This run uses the IHP SG13G2 PDK with a modified .lib file. The gates' delay, capacitance and power values were changed, so the results differ from those of the original IHP SG13G2. The other PDK files (.lef, .gds, wire RC) are unchanged.

<file path="src/rtl/pc_gen.sv">
// pc_gen: fetch program-counter generator with a direct-mapped branch
// target buffer (valid / tag / target / 2-bit saturating counter per entry).
// The fetch side looks up the current pc and may jump to a predicted target.
// The execute side resolves branches, trains the table and redirects the pc
// when a prediction turns out wrong.
module pc_gen #(
   parameter int          BTB_ENTRIES = 16,
   parameter logic [31:0] RESET_PC    = 32'd0,
   parameter int          IDX_W       = $clog2(BTB_ENTRIES)
) (
   input  logic        clk,
   input  logic        rst,
   input  logic        stall,
   input  logic        ex_valid,
   input  logic [31:0] ex_pc,
   input  logic        ex_taken,
   input  logic [31:0] ex_target,
   input  logic        ex_pred_taken,
   input  logic [31:0] ex_pred_target,
   output logic [31:0] pc,
   output logic        branch,
   output logic        pred_taken,
   output logic [31:0] pred_target
);

   localparam int TAG_W = 32 - IDX_W;

   // Predictor table storage
   logic             valid_q [BTB_ENTRIES];
   logic [TAG_W-1:0] tag_q   [BTB_ENTRIES];
   logic [31:0]      tgt_q   [BTB_ENTRIES];
   logic [1:0]       ctr_q   [BTB_ENTRIES];

   // Fetch-side state
   logic [31:0] pc_q, pc_d;
   logic        pred_taken_q, pred_taken_d;
   logic [31:0] pred_target_q, pred_target_d;

   // Fetch lookup results
   logic [IDX_W-1:0] f_idx_s;
   logic             f_hit_s;
   logic             f_take_s;
   logic [31:0]      f_tgt_s;

   // Resolve-side signals
   logic             mispredict_s;
   logic [IDX_W-1:0] e_idx_s;
   logic             e_hit_s;
   logic             upd_en_s;
   logic [1:0]       upd_ctr_d;
   logic [31:0]      upd_tgt_d;

   assign pc          = pc_q;
   assign pred_taken  = pred_taken_q;
   assign pred_target = pred_target_q;
   assign branch      = mispredict_s & ~rst;

   // Look up the current pc; the table read always sees pre-update contents
   always_comb begin
      f_idx_s  = pc_q[IDX_W-1:0];
      f_hit_s  = valid_q[f_idx_s] && (tag_q[f_idx_s] == pc_q[31:IDX_W]);
      f_take_s = f_hit_s && ctr_q[f_idx_s][1];
      if (f_take_s) begin
         f_tgt_s = tgt_q[f_idx_s];
      end else begin
         f_tgt_s = 32'd0;
      end
   end

   // Detect a wrong direction or a wrong target on the resolving branch
   always_comb begin
      mispredict_s = 1'b0;
      if (ex_valid) begin
         if (ex_taken != ex_pred_taken) begin
            mispredict_s = 1'b1;
         end else if (ex_taken && (ex_target != ex_pred_target)) begin
            mispredict_s = 1'b1;
         end else begin
            mispredict_s = 1'b0;
         end
      end else begin
         mispredict_s = 1'b0;
      end
   end

   // Next pc: redirect beats stall beats prediction beats sequential fetch
   always_comb begin
      pc_d = pc_q + 32'd1;
      if (mispredict_s) begin
         if (ex_taken) begin
            pc_d = ex_target;
         end else begin
            pc_d = ex_pc + 32'd1;
         end
      end else if (stall) begin
         pc_d = pc_q;
      end else if (f_take_s) begin
         pc_d = f_tgt_s;
      end else begin
         pc_d = pc_q + 32'd1;
      end
   end

   // Prediction reported for the instruction leaving imem; squashed on redirect
   always_comb begin
      pred_taken_d  = pred_taken_q;
      pred_target_d = pred_target_q;
      if (mispredict_s) begin
         pred_taken_d  = 1'b0;
         pred_target_d = 32'd0;
      end else if (stall) begin
         pred_taken_d  = pred_taken_q;
         pred_target_d = pred_target_q;
      end else begin
         pred_taken_d  = f_take_s;
         pred_target_d = f_tgt_s;
      end
   end

   // Training values for the entry addressed by the resolving branch
   always_comb begin
      e_idx_s   = ex_pc[IDX_W-1:0];
      e_hit_s   = valid_q[e_idx_s] && (tag_q[e_idx_s] == ex_pc[31:IDX_W]);
      upd_en_s  = ex_valid && (ex_taken || e_hit_s);
      upd_ctr_d = ctr_q[e_idx_s];
      upd_tgt_d = tgt_q[e_idx_s];
      if (ex_taken) begin
         upd_tgt_d = ex_target;
         if (e_hit_s) begin
            if (ctr_q[e_idx_s] == 2'd3) begin
               upd_ctr_d = 2'd3;
            end else begin
               upd_ctr_d = ctr_q[e_idx_s] + 2'd1;
            end
         end else begin
            upd_ctr_d = 2'd2;
         end
      end else begin
         if (ctr_q[e_idx_s] == 2'd0) begin
            upd_ctr_d = 2'd0;
         end else begin
            upd_ctr_d = ctr_q[e_idx_s] - 2'd1;
         end
      end
   end

   // Fetch-side registers
   always_ff @(posedge clk or posedge rst) begin
      if (rst) begin
         pc_q          <= RESET_PC;
         pred_taken_q  <= 1'b0;
         pred_target_q <= 32'd0;
      end else begin
         pc_q          <= pc_d;
         pred_taken_q  <= pred_taken_d;
         pred_target_q <= pred_target_d;
      end
   end

   // Predictor table write; trains on every resolve regardless of stall
   always_ff @(posedge clk or posedge rst) begin
      if (rst) begin
         for (int i = 0; i < BTB_ENTRIES; i++) begin
            valid_q[i] <= 1'b0;
            tag_q[i]   <= '0;
            tgt_q[i]   <= 32'd0;
            ctr_q[i]   <= 2'd1;
         end
      end else if (upd_en_s) begin
         valid_q[e_idx_s] <= 1'b1;
         tag_q[e_idx_s]   <= ex_pc[31:IDX_W];
         tgt_q[e_idx_s]   <= upd_tgt_d;
         ctr_q[e_idx_s]   <= upd_ctr_d;
      end else begin
         valid_q[e_idx_s] <= valid_q[e_idx_s];
      end
   end

endmodule

</file>
<file path="config.mk">
export PLATFORM = ihp-sg13g2
export DESIGN_NAME = pc_gen
export DESIGN_NICKNAME = d
export VERILOG_FILES = /design/src/rtl/pc_gen.sv
export SDC_FILE = /design/constraint.sdc
export NUM_CORES = 2
export LEC_CHECK = 0
export ABC_AREA = 1
export BUFFER_PORTS_ARGS = -buffer_cell sg13g2_buf_4
export CAP_MARGIN = 20
export CORE_MARGIN = 24
export CORE_UTILIZATION = 40
export CTS_CLUSTER_SIZE = 7
export DETAILED_ROUTE_END_ITERATION = 10
export GPL_TIMING_DRIVEN = 0
export LIB_FILES = /design/modified/sg13g2_stdcell_typ_1p20V_25C.lib
export SETUP_SLACK_MARGIN = 0.5
export SLEW_MARGIN = 20
export SYNTH_ARGS = -nofsm -noshare
export SYNTH_HDL_FRONTEND = slang
export SYNTH_SLANG_ARGS = --single-unit
export TNS_END_PERCENT = 50
</file>
<file path="constraint.sdc">
create_clock -name clk -period 21.4 [get_ports clk]
set_clock_uncertainty 0.05 [all_clocks]
set_input_delay 2.14 -clock clk [delete_from_list [all_inputs] [get_ports clk]]
set_output_delay 2.14 -clock clk [all_outputs]
set_load 0.01 [all_outputs]
</file>
<file path="ihp-sg13g2_excerpts/config.mk">
# Some lines of ihp-sg13g2/config.mk
# A value set with ?= is a default, which the design's own settings replace.
export DONT_USE_CELLS += \
sg13g2_lgcp_1 \
sg13g2_sighold \
sg13g2_slgcp_1 \
sg13g2_dfrbp_2
export IO_PLACER_V ?= Metal2
export IO_PLACER_H ?= Metal3
export CORE_MARGIN ?= 17.5
export PLACE_DENSITY ?= 0.65
export MIN_ROUTING_LAYER    ?= Metal2
export MAX_ROUTING_LAYER    ?= Metal5
</file>
<file path="ihp-sg13g2_excerpts/tech.lef">
# Some lines of ihp-sg13g2/lef/sg13g2_tech.lef
LAYER Metal1
  TYPE ROUTING ;
  DIRECTION HORIZONTAL ;
  PITCH 0.42 ;
  WIDTH 0.16 ;
END Metal1
LAYER Metal2
  TYPE ROUTING ;
  DIRECTION VERTICAL ;
  PITCH 0.48 ;
  WIDTH 0.20 ;
END Metal2
LAYER Metal3
  TYPE ROUTING ;
  DIRECTION HORIZONTAL ;
  PITCH 0.42 ;
  WIDTH 0.20 ;
END Metal3
LAYER Metal4
  TYPE ROUTING ;
  DIRECTION VERTICAL ;
  PITCH 0.48 ;
  WIDTH 0.20 ;
END Metal4
LAYER Metal5
  TYPE ROUTING ;
  DIRECTION HORIZONTAL ;
  PITCH 0.42 ;
  WIDTH 0.20 ;
END Metal5
# Some lines of ihp-sg13g2/lef/sg13g2_stdcell.lef
SITE CoreSite
  CLASS CORE ;
  SIZE 0.48 BY 3.78 ;
END CoreSite
</file>
<file path="ihp-sg13g2_excerpts/setRC.tcl">
# Some lines of ihp-sg13g2/setRC.tcl
# Resistance in kohm and capacitance in pF, per um of wire. Final timing uses extracted values instead.
set_layer_rc -layer Metal2 -resistance 2.53519E-03 -capacitance 1.69121E-04
set_layer_rc -layer Metal3 -resistance 1.54329E-03 -capacitance 1.82832E-04
set_layer_rc -layer Metal4 -resistance 6.31424E-04 -capacitance 1.66454E-04
set_layer_rc -layer Metal5 -resistance 6.84051E-04 -capacitance 8.57431E-05
set_wire_rc -signal -resistance 2.07259E-03 -capacitance 1.73072E-04
set_wire_rc -clock -resistance 2.48603E-03 -capacitance 1.44812E-04
</file>
<file path="ihp-sg13g2_excerpts/modified/cells.lib">
/* Modified .lib (not the original IHP SG13G2 values) */
/* Excerpt of the modified library that the flow read. Cells: for some kinds of gate, the type with
   the most instances after synthesis. It also covers part of the worst setup path after layout.
   Delay tables are given for some arcs of that path, cut to the rows and columns near its slews and
   loads. Of an arc's conditions, only those that set its delay on the path are kept. Further tables
   are examples, with their first few index points only. Other cells, attributes and tables are
   omitted. */
/* /design/modified/sg13g2_stdcell_typ_1p20V_25C.lib (modified) */
library (sg13g2_stdcell_typ_1p20V_25C) {
  delay_model : table_lookup;
  capacitive_load_unit (1,pf);
  leakage_power_unit : "1pW";
  time_unit : "1ns";
  voltage_unit : "1V";
  input_threshold_pct_fall : 50;
  input_threshold_pct_rise : 50;
  nom_voltage : 1.2;
  output_threshold_pct_fall : 50;
  output_threshold_pct_rise : 50;
  slew_lower_threshold_pct_fall : 20;
  slew_lower_threshold_pct_rise : 20;
  slew_upper_threshold_pct_fall : 80;
  slew_upper_threshold_pct_rise : 80;
  power_lut_template (POWER_7x7ds1) {
    variable_1 : input_transition_time;
    variable_2 : total_output_net_capacitance;
  }
  lu_table_template (TIMING_DELAY_7x7ds1) {
    variable_1 : input_net_transition;
    variable_2 : total_output_net_capacitance;
  }
  power_lut_template (passive_POWER_7x1ds1) {
    variable_1 : input_transition_time;
  }
  cell (sg13g2_a21oi_1) {
    area : 9.072;
    cell_leakage_power : 76.6996;
    pin (Y) {
      direction : "output";
      function : "!((A1*A2)+B1)";
      timing () {
        related_pin : "B1";
        timing_sense : negative_unate;
        timing_type : combinational;
        when : "(A1 * !A2)";
        cell_fall (TIMING_DELAY_7x7ds1) {
          index_1 ("0.174, 0.3294, 0.6408, 1.263");
          index_2 ("0.001, 0.0234, 0.039");
          values ( \
            "0.0417318, 0.116264, 0.149465", \
            "0.0529227, 0.155067, 0.197592", \
            "0.0677233, 0.211957, 0.269977", \
            "0.0859725, 0.2906, 0.373789" \
          );
        }
      }
      internal_power () {
        related_pin : "B1";
        rise_power (POWER_7x7ds1) {
          index_1 ("0.0186, 0.0966");
          index_2 ("0.001, 0.0234, 0.039");
          values ( \
            "0.00194021, 0.00232732, 0.00229161", \
            "0.00188878, 0.00211201, 0.00215356" \
          );
        }
      }
    }
    pin (A1) {
      direction : "input";
      capacitance : 0.00358656;
    }
    pin (A2) {
      direction : "input";
      capacitance : 0.00362889;
    }
    pin (B1) {
      direction : "input";
      capacitance : 0.00342517;
    }
  }
  cell (sg13g2_and2_1) {
    area : 9.072;
    cell_leakage_power : 183.021;
    pin (X) {
      direction : "output";
      function : "(A*B)";
      timing () {
        related_pin : "A";
        timing_sense : positive_unate;
        timing_type : combinational;
        cell_rise (TIMING_DELAY_7x7ds1) {
          index_1 ("0.0186, 0.0966, 0.174");
          index_2 ("0.001, 0.0234");
          values ( \
            "0.0497231, 0.101311", \
            "0.0738654, 0.126184", \
            "0.0897082, 0.142646" \
          );
        }
      }
    }
    pin (A) {
      direction : "input";
      capacitance : 0.00256799;
    }
    pin (B) {
      direction : "input";
      capacitance : 0.00256148;
    }
  }
  cell (sg13g2_buf_1) {
    area : 7.2576;
    cell_leakage_power : 79.4282;
    pin (X) {
      direction : "output";
      function : "A";
      timing () {
        related_pin : "A";
        timing_sense : positive_unate;
        timing_type : combinational;
        cell_rise (TIMING_DELAY_7x7ds1) {
          index_1 ("0.0186, 0.0966, 0.174, 0.3294");
          index_2 ("0.108, 0.18");
          values ( \
            "0.34395, 0.540194", \
            "0.377324, 0.573472", \
            "0.398323, 0.594769", \
            "0.429072, 0.625328" \
          );
        }
      }
    }
    pin (A) {
      direction : "input";
      capacitance : 0.00244446;
    }
  }
  cell (sg13g2_dfrbpq_1) {
    area : 48.9888;
    cell_leakage_power : 689.197;
    pin (Q) {
      direction : "output";
      function : "IQ";
      timing () {
        related_pin : "CLK";
        timing_sense : non_unate;
        timing_type : rising_edge;
        cell_rise (TIMING_DELAY_7x7ds1) {
          index_1 ("0.0186, 0.0966, 0.174");
          index_2 ("0.001, 0.0234");
          values ( \
            "0.132865, 0.188323", \
            "0.164801, 0.220747", \
            "0.186619, 0.242462" \
          );
        }
      }
    }
    pin (CLK) {
      direction : "input";
      capacitance : 0.00337901;
      internal_power () {
        rise_power (passive_POWER_7x1ds1) {
          index_1 ("0.0186, 0.0966");
          values ( \
            "0.0079537, 0.00767556" \
          );
        }
      }
    }
    pin (D) {
      direction : "input";
      capacitance : 0.00173194;
    }
    pin (RESET_B) {
      direction : "input";
      capacitance : 0.00620573;
    }
    ff (IQ,IQN) {
      clear : "RESET_B'";
      clocked_on : "CLK";
      next_state : "D";
    }
  }
  cell (sg13g2_inv_1) {
    area : 5.4432;
    cell_leakage_power : 46.6224;
    pin (Y) {
      direction : "output";
      function : "!(A)";
      timing () {
        related_pin : "A";
        timing_sense : negative_unate;
        timing_type : combinational;
        cell_rise (TIMING_DELAY_7x7ds1) {
          index_1 ("0.0186, 0.0966");
          index_2 ("0.0234, 0.039, 0.0648");
          values ( \
            "0.0806521, 0.12173, 0.189539", \
            "0.12101, 0.163725, 0.231753" \
          );
        }
      }
    }
    pin (A) {
      direction : "input";
      capacitance : 0.00384238;
    }
  }
  cell (sg13g2_mux2_1) {
    area : 18.144;
    cell_leakage_power : 216.778;
    pin (X) {
      direction : "output";
      function : "(!S*A0)+(S*A1)";
      timing () {
        related_pin : "A0";
        timing_sense : positive_unate;
        timing_type : combinational;
        cell_rise (TIMING_DELAY_7x7ds1) {
          index_1 ("0.0186, 0.0966");
          index_2 ("0.001, 0.0234, 0.039");
          values ( \
            "0.0606548, 0.114873, 0.148953", \
            "0.08792, 0.142394, 0.176548" \
          );
        }
      }
    }
    pin (A0) {
      direction : "input";
      capacitance : 0.00272494;
    }
    pin (A1) {
      direction : "input";
      capacitance : 0.00282692;
    }
    pin (S) {
      direction : "input";
      capacitance : 0.0049493;
    }
  }
  cell (sg13g2_nand2_1) {
    area : 7.2576;
    cell_leakage_power : 69.8712;
    pin (Y) {
      direction : "output";
      function : "!(A*B)";
    }
    pin (A) {
      direction : "input";
      capacitance : 0.00366513;
    }
    pin (B) {
      direction : "input";
      capacitance : 0.00378221;
    }
  }
  cell (sg13g2_nand3_1) {
    area : 9.072;
    pin (Y) {
      direction : "output";
      function : "!(A*B*C)";
      timing () {
        related_pin : "A";
        timing_sense : negative_unate;
        timing_type : combinational;
        cell_fall (TIMING_DELAY_7x7ds1) {
          index_1 ("0.0966, 0.174");
          index_2 ("0.001, 0.0234");
          values ( \
            "0.0645612, 0.201885", \
            "0.0796389, 0.234666" \
          );
        }
      }
    }
    pin (A) {
      direction : "input";
      capacitance : 0.00365731;
    }
    pin (B) {
      direction : "input";
      capacitance : 0.00382205;
    }
    pin (C) {
      direction : "input";
      capacitance : 0.00378355;
    }
  }
  cell (sg13g2_nor2_1) {
    area : 7.2576;
    cell_leakage_power : 61.3634;
    pin (Y) {
      direction : "output";
      function : "!(A+B)";
      timing () {
        related_pin : "B";
        timing_sense : negative_unate;
        timing_type : combinational;
        cell_fall (TIMING_DELAY_7x7ds1) {
          index_1 ("0.0186, 0.0966, 0.174, 0.3294, 0.6408");
          index_2 ("0.001, 0.0234");
          values ( \
            "0.0188673, 0.0634169", \
            "0.037149, 0.103012", \
            "0.0469075, 0.132575", \
            "0.0592275, 0.176781", \
            "0.0750984, 0.241475" \
          );
        }
      }
      internal_power () {
        related_pin : "B";
        rise_power (POWER_7x7ds1) {
          index_1 ("0.0186, 0.0966, 0.174");
          index_2 ("0.001, 0.0234, 0.039");
          values ( \
            "0.00246908, 0.0029309, 0.00293367", \
            "0.00237688, 0.00265092, 0.00269018", \
            "0.0025472, 0.00262647, 0.00264752" \
          );
        }
      }
    }
    pin (A) {
      direction : "input";
      capacitance : 0.00288865;
    }
    pin (B) {
      direction : "input";
      capacitance : 0.00277311;
    }
  }
  cell (sg13g2_nor4_1) {
    area : 10.8864;
    pin (Y) {
      direction : "output";
      function : "!(A+B+C+D)";
      timing () {
        related_pin : "B";
        timing_sense : negative_unate;
        timing_type : combinational;
        cell_rise (TIMING_DELAY_7x7ds1) {
          index_1 ("0.0186, 0.0966, 0.174");
          index_2 ("0.001, 0.0234");
          values ( \
            "0.0954368, 0.324922", \
            "0.11699, 0.347532", \
            "0.131404, 0.365595" \
          );
        }
      }
    }
    pin (A) {
      direction : "input";
      capacitance : 0.00283741;
    }
    pin (B) {
      direction : "input";
      capacitance : 0.00285285;
    }
    pin (C) {
      direction : "input";
      capacitance : 0.00282371;
    }
    pin (D) {
      direction : "input";
      capacitance : 0.00269096;
    }
  }
  cell (sg13g2_o21ai_1) {
    area : 9.072;
    cell_leakage_power : 144.37;
    pin (Y) {
      direction : "output";
      function : "!((A1+A2)*B1)";
      timing () {
        related_pin : "A1";
        timing_sense : negative_unate;
        timing_type : combinational;
        cell_rise (TIMING_DELAY_7x7ds1) {
          index_1 ("0.0186, 0.0966, 0.174");
          index_2 ("0.001, 0.0234");
          values ( \
            "0.0721888, 0.241517", \
            "0.102976, 0.276515", \
            "0.122995, 0.306466" \
          );
        }
      }
    }
    pin (A1) {
      direction : "input";
      capacitance : 0.00394471;
    }
    pin (A2) {
      direction : "input";
      capacitance : 0.0039085;
    }
    pin (B1) {
      direction : "input";
      capacitance : 0.00375527;
    }
  }
  cell (sg13g2_or4_1) {
    area : 14.5152;
    cell_leakage_power : 143.966;
    pin (X) {
      direction : "output";
      function : "(A+B+C+D)";
      timing () {
        related_pin : "A";
        timing_sense : positive_unate;
        timing_type : combinational;
        cell_rise (TIMING_DELAY_7x7ds1) {
          index_1 ("0.0186, 0.0966, 0.174");
          index_2 ("0.001, 0.0234, 0.039");
          values ( \
            "0.0722785, 0.146794, 0.194072", \
            "0.118374, 0.192726, 0.24002", \
            "0.150227, 0.225901, 0.273022" \
          );
        }
      }
    }
    pin (A) {
      direction : "input";
      capacitance : 0.00258785;
    }
    pin (B) {
      direction : "input";
      capacitance : 0.00249715;
    }
    pin (C) {
      direction : "input";
      capacitance : 0.00246439;
    }
    pin (D) {
      direction : "input";
      capacitance : 0.00238229;
    }
  }
  cell (sg13g2_xnor2_1) {
    area : 14.5152;
    cell_leakage_power : 241.511;
    pin (Y) {
      direction : "output";
      function : "!(A^B)";
      timing () {
        related_pin : "B";
        timing_sense : non_unate;
        timing_type : combinational;
        cell_rise (TIMING_DELAY_7x7ds1) {
          index_1 ("0.3294, 0.6408, 1.263");
          index_2 ("0.001, 0.0234");
          values ( \
            "0.0832177, 0.220454", \
            "0.106381, 0.285752", \
            "0.135849, 0.375228" \
          );
        }
      }
    }
    pin (A) {
      direction : "input";
      capacitance : 0.00528448;
    }
    pin (B) {
      direction : "input";
      capacitance : 0.00478301;
    }
  }
}
</file>
The following results are with the modified .lib, not the original.
# After elaboration in Yosys (flattened, before gate mapping)
# Index checks and enable logic that the tools add are counted.
# word_totals
ff_bits	1073
in_bits	102
word_cells	147
# op_classes
n_addsub	4
n_lt_le_gt_ge	3
n_eq_ne	6
n_mux	54
bitwise	5
reduce_logical	8
# ops
cell	n
$bwmux 512	1
$bwmux 448	1
$mux 32	13
$bmux 32 s4	2
$bmux 28 s4	2
$mux 28	5
$demux 32 s4	1
$demux 28 s4	1
$add 32x1->32 const B	2
$eq 28x28->1	2
$bwmux 32	1
$ne 32x32->1	1
$mux 2	9
$bmux 2 s4	2
$bwmux 16	1
$mux 16	1
$or 16x16->16	1
$ge 5x5->1 const B	2
$mux 1	10
$not 4->5	2
$bmux 1 s4	2
$demux 2 s4	1
$logic_and 1x1->1	6
$lt 5x1->1 const B	1
10 further kinds	10

# Longest topological paths before layout
# depth
ltp_word	11
mapped_depth	24

# Worst setup path before layout
# No wires, ideal clock.
# synth_timing
path_type	input -> output
start	input port ex_pred_target[28]
end	output port branch
arrival_time_ps	3010
path_slack_ps	16200
cell_stages	12
path_buffers	2
path_cell_list	inv_1 -> nand2_1 -> nand4_1 -> nor4_1 -> nand3_1 -> nor4_1 -> and2_1 -> nor2b_1 -> buf_1 -> inv_1 -> buf_4 -> nor2_1
# synth_between
elab_chain_cells	6
# synth_rtl
item	line	rtl
start: declaration	19	input logic [31:0] ex_pred_target,
$ne 32x32->1	76	end else if (ex_taken && (ex_target != ex_pred_target)) begin
$logic_and 1x1->1	76	
$mux 1	76	
$mux 1	74	if (ex_taken != ex_pred_taken) begin
$mux 1	73	if (ex_valid) begin
$and 1x1->1	56	assign branch = mispredict_s & ~rst;
end: declaration	21	output logic branch,
# No other way between the ends.

# Final worst setup path
# layout_timing
start	input port ex_pc[3]
end	register tag_q[342] (netlist name)
# layout_between
elab_chain_cells	8
elab_cells_between_ends	17
cone_classes	order compare (2); eq/ne (1); mux (9); bitwise (1); reduce/logical (4)
# layout_rtl
item	line	rtl
start: declaration	15	input logic [31:0] ex_pc,
$not 4->5 (not written as such) (*)	123, 171	
$bmux 28 s4	123	e_hit_s = valid_q[e_idx_s] && (tag_q[e_idx_s] == ex_pc[31:IDX_W]);
$mux 28 (not written as such) (2 in series)	123	
$eq 28x28->1	123	
$logic_and 1x1->1	123	
$logic_or 1x1->1	124	upd_en_s = ex_valid && (ex_taken || e_hit_s);
$logic_and 1x1->1	124	
end signal: indexed assignment	171	tag_q[e_idx_s] <= ex_pc[31:IDX_W];
end: declaration	30	logic [TAG_W-1:0] tag_q [BTB_ENTRIES];
# Every way passes the cells marked *; elsewhere a longest branch is shown, timed or not. The select of a mux whose other input is x is not followed.
# A chain may end at the register's enable or synchronous reset.

# The excerpt's cells in the synthesized netlist
# synth_cells_by_type
lib_cell	n	area_um2
a21oi_1	1410	12791.5
nor2_1	1218	8839.8
dfrbpq_1	1073	52565.0
nand2_1	388	2815.9
buf_1	348	2525.6
nand3_1	190	1723.7
inv_1	166	903.6
and2_1	53	480.8
xnor2_1	48	696.7
nor4_1	32	348.4
o21ai_1	23	208.7
or4_1	11	159.7
mux2_1	5	90.7
other types (22)	1628	18078.3
all cells	6593	102228.4

# Slew, load and delay along the final worst setup path
# With extracted wires. A load is pins plus wire; the timer also models wire resistance, so a delay can differ from the table's value at that load.
# layout_path_start
path_type	input -> register
port_arrival_ns	2.1400
# layout_arcs
lib_cell	pins	edge_in_out	input_wire_delay_ns	in_slew_ns	output_load_pF	cell_delay_ns	t_out_ns
buf_4	A to X	fall to fall	0.0001	0.0002	0.0551	0.0872	2.2273
inv_1	A to Y	fall to rise	0.0034	0.0551	0.0240	0.1009	2.3317
nor2_1	B to Y	rise to fall	0.0001	0.1000	0.0035	0.0449	2.3767
buf_1	A to X	fall to fall	0.0000	0.0287	0.0542	0.1768	2.5535
inv_2	A to Y	fall to rise	0.0015	0.1685	0.0455	0.1451	2.7001
buf_1	A to X	rise to rise	0.0005	0.1307	0.1129	0.3962	3.0969
buf_2	A to X	rise to rise	0.0084	0.4524	0.0591	0.2636	3.3689
buf_1	A to X	rise to rise	0.0009	0.1280	0.1158	0.4015	3.7713
a21oi_1	B1 to Y	rise to fall	0.0016	0.4618	0.0071	0.0921	3.8650
nor4_1	B to Y	fall to rise	0.0001	0.0849	0.0225	0.3350	4.2000
xnor2_1	B to Y	rise to rise	0.0007	0.3610	0.0136	0.1647	4.3655
nand3_1	A to Y	rise to fall	0.0003	0.1340	0.0079	0.1166	4.4824
[... 3 more ...]	--	--	--	--	--	--	--
nor2_1	B to Y	rise to fall	0.0040	0.4060	0.0037	0.0789	5.2408
nor2_1	B to Y	fall to rise	0.0000	0.0646	0.0110	0.0956	5.3365
inv_2	A to Y	rise to fall	0.0002	0.0952	0.0311	0.0831	5.4198
buf_4	A to X	fall to fall	0.0004	0.0661	0.0156	0.0934	5.5136
buf_1	A to X	fall to fall	0.0001	0.0273	0.0390	0.1431	5.6568
nor2_1	B to Y	fall to rise	0.0009	0.1233	0.0049	0.0765	5.7342
buf_4	A to X	rise to rise	0.0000	0.0642	0.1050	0.1747	5.9089
buf_4	A to X	rise to rise	0.0036	0.1136	0.0529	0.1573	6.0698
buf_1	A to X	rise to rise	0.0006	0.0686	0.1464	0.4636	6.5340
buf_4	A to X	rise to rise	0.0140	0.5820	0.0665	0.2948	6.8428
buf_1	A to X	rise to rise	0.0005	0.0961	0.1443	0.4690	7.3123
a21oi_1	A2 to Y	rise to fall	0.0101	0.5738	0.0083	0.1538	7.4762
# layout_capture
arrival_time_ns	7.4764
t_required_ns	21.6721
path_slack_ns	14.1957

The following results are with the modified .lib, not the original.
==> results.yml <==
logic_synthesis:
  synthSimpleGateAreaFrac_pct: 16.24
  yosys_most_used_dff: "dfrbpq_1"
  postSynthCellCount: 6593
  synth_top_area_cell: "dfrbpq_1"
  synth_area_per_cell_sq_um: 15.51
  ys_types: 35
  synthesis.nets: 6695
  synth_compound_area_share_pct: 24.36
  synth_mux_area_share_pct: 0.08874
  yosys_warnings: 1
  ys_seq_area_share_pct: 51.42
  synth_comb_area_leader: "compound AO/OA/AOI/OAI gates"
  synth_top_area_share_pct: 51.42
  synthXorXnorAreaFrac_pct: 0.6957
  ys_ff_latch: 1073
  netlist_area_sq_um: 102300
  synthTopCellsByArea: "dfrbpq_1, a21oi_1, a22oi_1"
route:
  drt_iter0_markers: 13069
  drtAntennaViolNets: 0
  wl_per_cell_um: 66.26
  firstDrtPassIters: 11
  vias_per_cell: 9.026
  route.detailed.drc: 2
  wirelength_mm: 513.2
  num_vias: 69914
critical_path:
  arrival_ps: 7480
  crit_type: "input port to flop"
  cp-start-kind: "input port"
  rrSetupSlack_ps: 15960
  cp_max_fo: 8
  crit_path_end_kind: "flop"
  crit_required_ps: 21670
placement:
  dpl.hpwl_mm: 408.2
  gp_routability_congestion: 0.6692
  portBuffers: 145
  dp.cells: 7532
pwr:
  p_int_mw: 3.946
  combPwrFrac_pct: 22.3
  p_leak_nw: 7247
  switching_share_pct: 34.39
  seqPwrFrac_pct: 44.7
  p_sw_mw: 2.072
  ir_worst_vdd_mv: 1.601
  p_per_area_nw_per_um2: 50.34
  pwr-share-clk_pct: 33.0
hold_path:
  min_path_type: "flop to flop"
global_routing:
  grtUsagemetal3_pct: 30.90
  grt_pass1_wl_mm: 660.7
  grt-ovfl-total: 0
  top_usage_layer: "Metal2"
  antenna_found_initial: 3
  grt_max_degree: 17
  metal4_usage_pct: 12.15
  grt_pass1_vias: 61811
  grtUsagemetal2_pct: 39.95
  grt.total_usage_pct: 20.81
layout:
  fin_cells: 7746
  drive_gt1_share_pct: 9.287
  mostFrequentLayoutCells: "a21oi_1, nor2_1, buf_1"
  nNetsFinal: 7839
  areaGrowthSynthToFinish_pct: 17.03
  final_common_cell: "a21oi_1"
  final_util_pct: 47.10
timing:
  drv_fanout: 1
  hold_viol: 0
  grt_setup_unrepaired: "false"
  max_freq_ghz: 0.1388
  worst_hold_slack_ps: 202.2
  timing.final.crit_share_pct: 33.66
  final-max-slew-violation-count: 0
  worst-slew-pin-transition_ps: 818.4
  setup_viol: 0
  slew_headroom_pct: 67.36
  fin_crit_ps: 7204
  tns_ps: 0
clock_tree:
  cts_tree: "done"
  cts.sinks: 1073
  htreeDepth: 5
  clk_path_buf_depth: 4
  postCtsSetupBuffers: 0
  postCtsResizedCells: 0
  cts_made_buffers: 203
  cts-root-buf: "buf_16"
  clk_pin_slew_worst_paths_ps: 20
  cts_hold_buffers: 0
  clk_latency_ps: 450
die:
  die_w_um: 553.6
  taps: 0
  initial_utilization_pct: 40.24
  core-area_sq_um: 254100
  rows: 133
  die_y_um: 553.6
  ios: 168
  dieArea_sq_um: 306500
outcome:
  outcome: "complete, but fails checks"
  violations: "DRC, fanout limit"
flow_run:
  max-cap-violations: 0
==> power groups by stage <==
stage	logic [mW]	clock network, mW	registers [mW]
CTS	1.25	1.94	2.67
finish	1.35	1.99	2.69
global route	1.36	2.02	2.71
floorplan	0.694	0	2.66
global placement	1.12	0	2.78
detailed placement	1.24	0	2.68
==> critical path: stages <==
cell and delay [ps]:
buf_4 90, inv_1 100, nor2_1 40, buf_1 180
inv_2 150, buf_1 400, buf_2 260, buf_1 400
a21oi_1 90, nor4_1 330, xnor2_1 160, nand3_1 120
nor4_1 200, nand4_1 140, nor2_1 340, nor2_1 80
nor2_1 100, inv_2 80, buf_4 90, buf_1 140
nor2_1 80, buf_4 170, buf_4 160, buf_1 460
buf_4 290, buf_1 470, a21oi_1 150
==> area by class of cell <==
type / instances / area, sq um
clock buffers: 210 / 9526
repair buffers: 939 / 7867
fillers: 14833 / 134400
multi-input cells: 4660 / 42340
inverters: 172 / 948.9
diodes: 4 / 21.77
plain buffers: 688 / 6410
flip-flops and latches: 1073 / 52570
==> stage by stage <==
step | setup slack (ps) | total power [mW] | instance area, sq um
after global routing | 14380 | 6.088 | 119700
after global placement | 4850 | 3.909 | 104400
after CTS | 14580 | 5.856 | 119700
after floorplan | 8855 | 3.349 | 102300
final | 14200 | 6.025 | 119700
after detailed placement | 14050 | 3.919 | 110100
==> synthesized netlist by cell type, types with 3 or more instances <==
cell	number
buf_1	348
inv_2	6
nor3_2	5
buf_4	119
xnor2_1	48
buf_8	8
mux2_1	5
nor2_2	3
a221oi_1	102
a21oi_1	1410
dfrbpq_1	1073
nand2_2	6
a21o_1	34
nor4_1	32
nand4_1	24
inv_1	166
buf_2	212
nand2b_1	19
nor2b_1	95
nand3b_1	4
or4_1	11
a22oi_1	921
and3_1	15
nand2_1	388
nor2_1	1218
nand3_1	190
o21ai_1	23
and2_1	53
nor3_1	47
==> worst paths after layout <==
check / from / end / depth (start not counted)
worst max register to register: pc[0]$_DFFE_PP0P_ / pc[28]$_DFFE_PP0P_ / 21
min in group asynchronous: rst / tgt_q[478]$_DFFE_PP0P_ / 4
worst min-delay path: pred_target[14]$_DFFE_PP0P_ / pred_target[14]$_DFFE_PP0P_ / 2
worst min register to register: pred_target[14]$_DFFE_PP0P_ / pred_target[14]$_DFFE_PP0P_ / 2
worst max-delay path: ex_pc[3] / tag_q[342]$_DFFE_PP0P_ / 27
max in group asynchronous: rst / tag_q[13]$_DFFE_PP0P_ / 10
==> per-layer routing <==
layer | up-vias | routed length (um)
Metal2 | 32176 | 164700
Metal1 | 26610 | -
Metal4 | 2157 | 121800
Metal3 | 8971 | 201000
Metal5 | - | 25770
==> kinds of logic (layout without fill, tap and decap cells) <==
| family | count (synthesis) | in the layout |
|---|---|---|
| AOI/OAI and AO/OA | 2490 | 2490 |
| and+or+nand+nor | 2116 | 2116 |
| DFF | 1073 | 1073 |
| buffers and inverters | 860 | 2009 |
| xor gates and xnor gates | 49 | 49 |
| muxes | 5 | 5 |
| other | 0 | 4 |
==> sequential cells by signal, indices dropped and copies added (netlist names) <==
register     count
valid_q         16
tag_q          448
ctr_q           32
pc              32
pred_target     32
tgt_q          512
pred_taken       1
No activity file was read; power rests on OpenSTA's default activity.
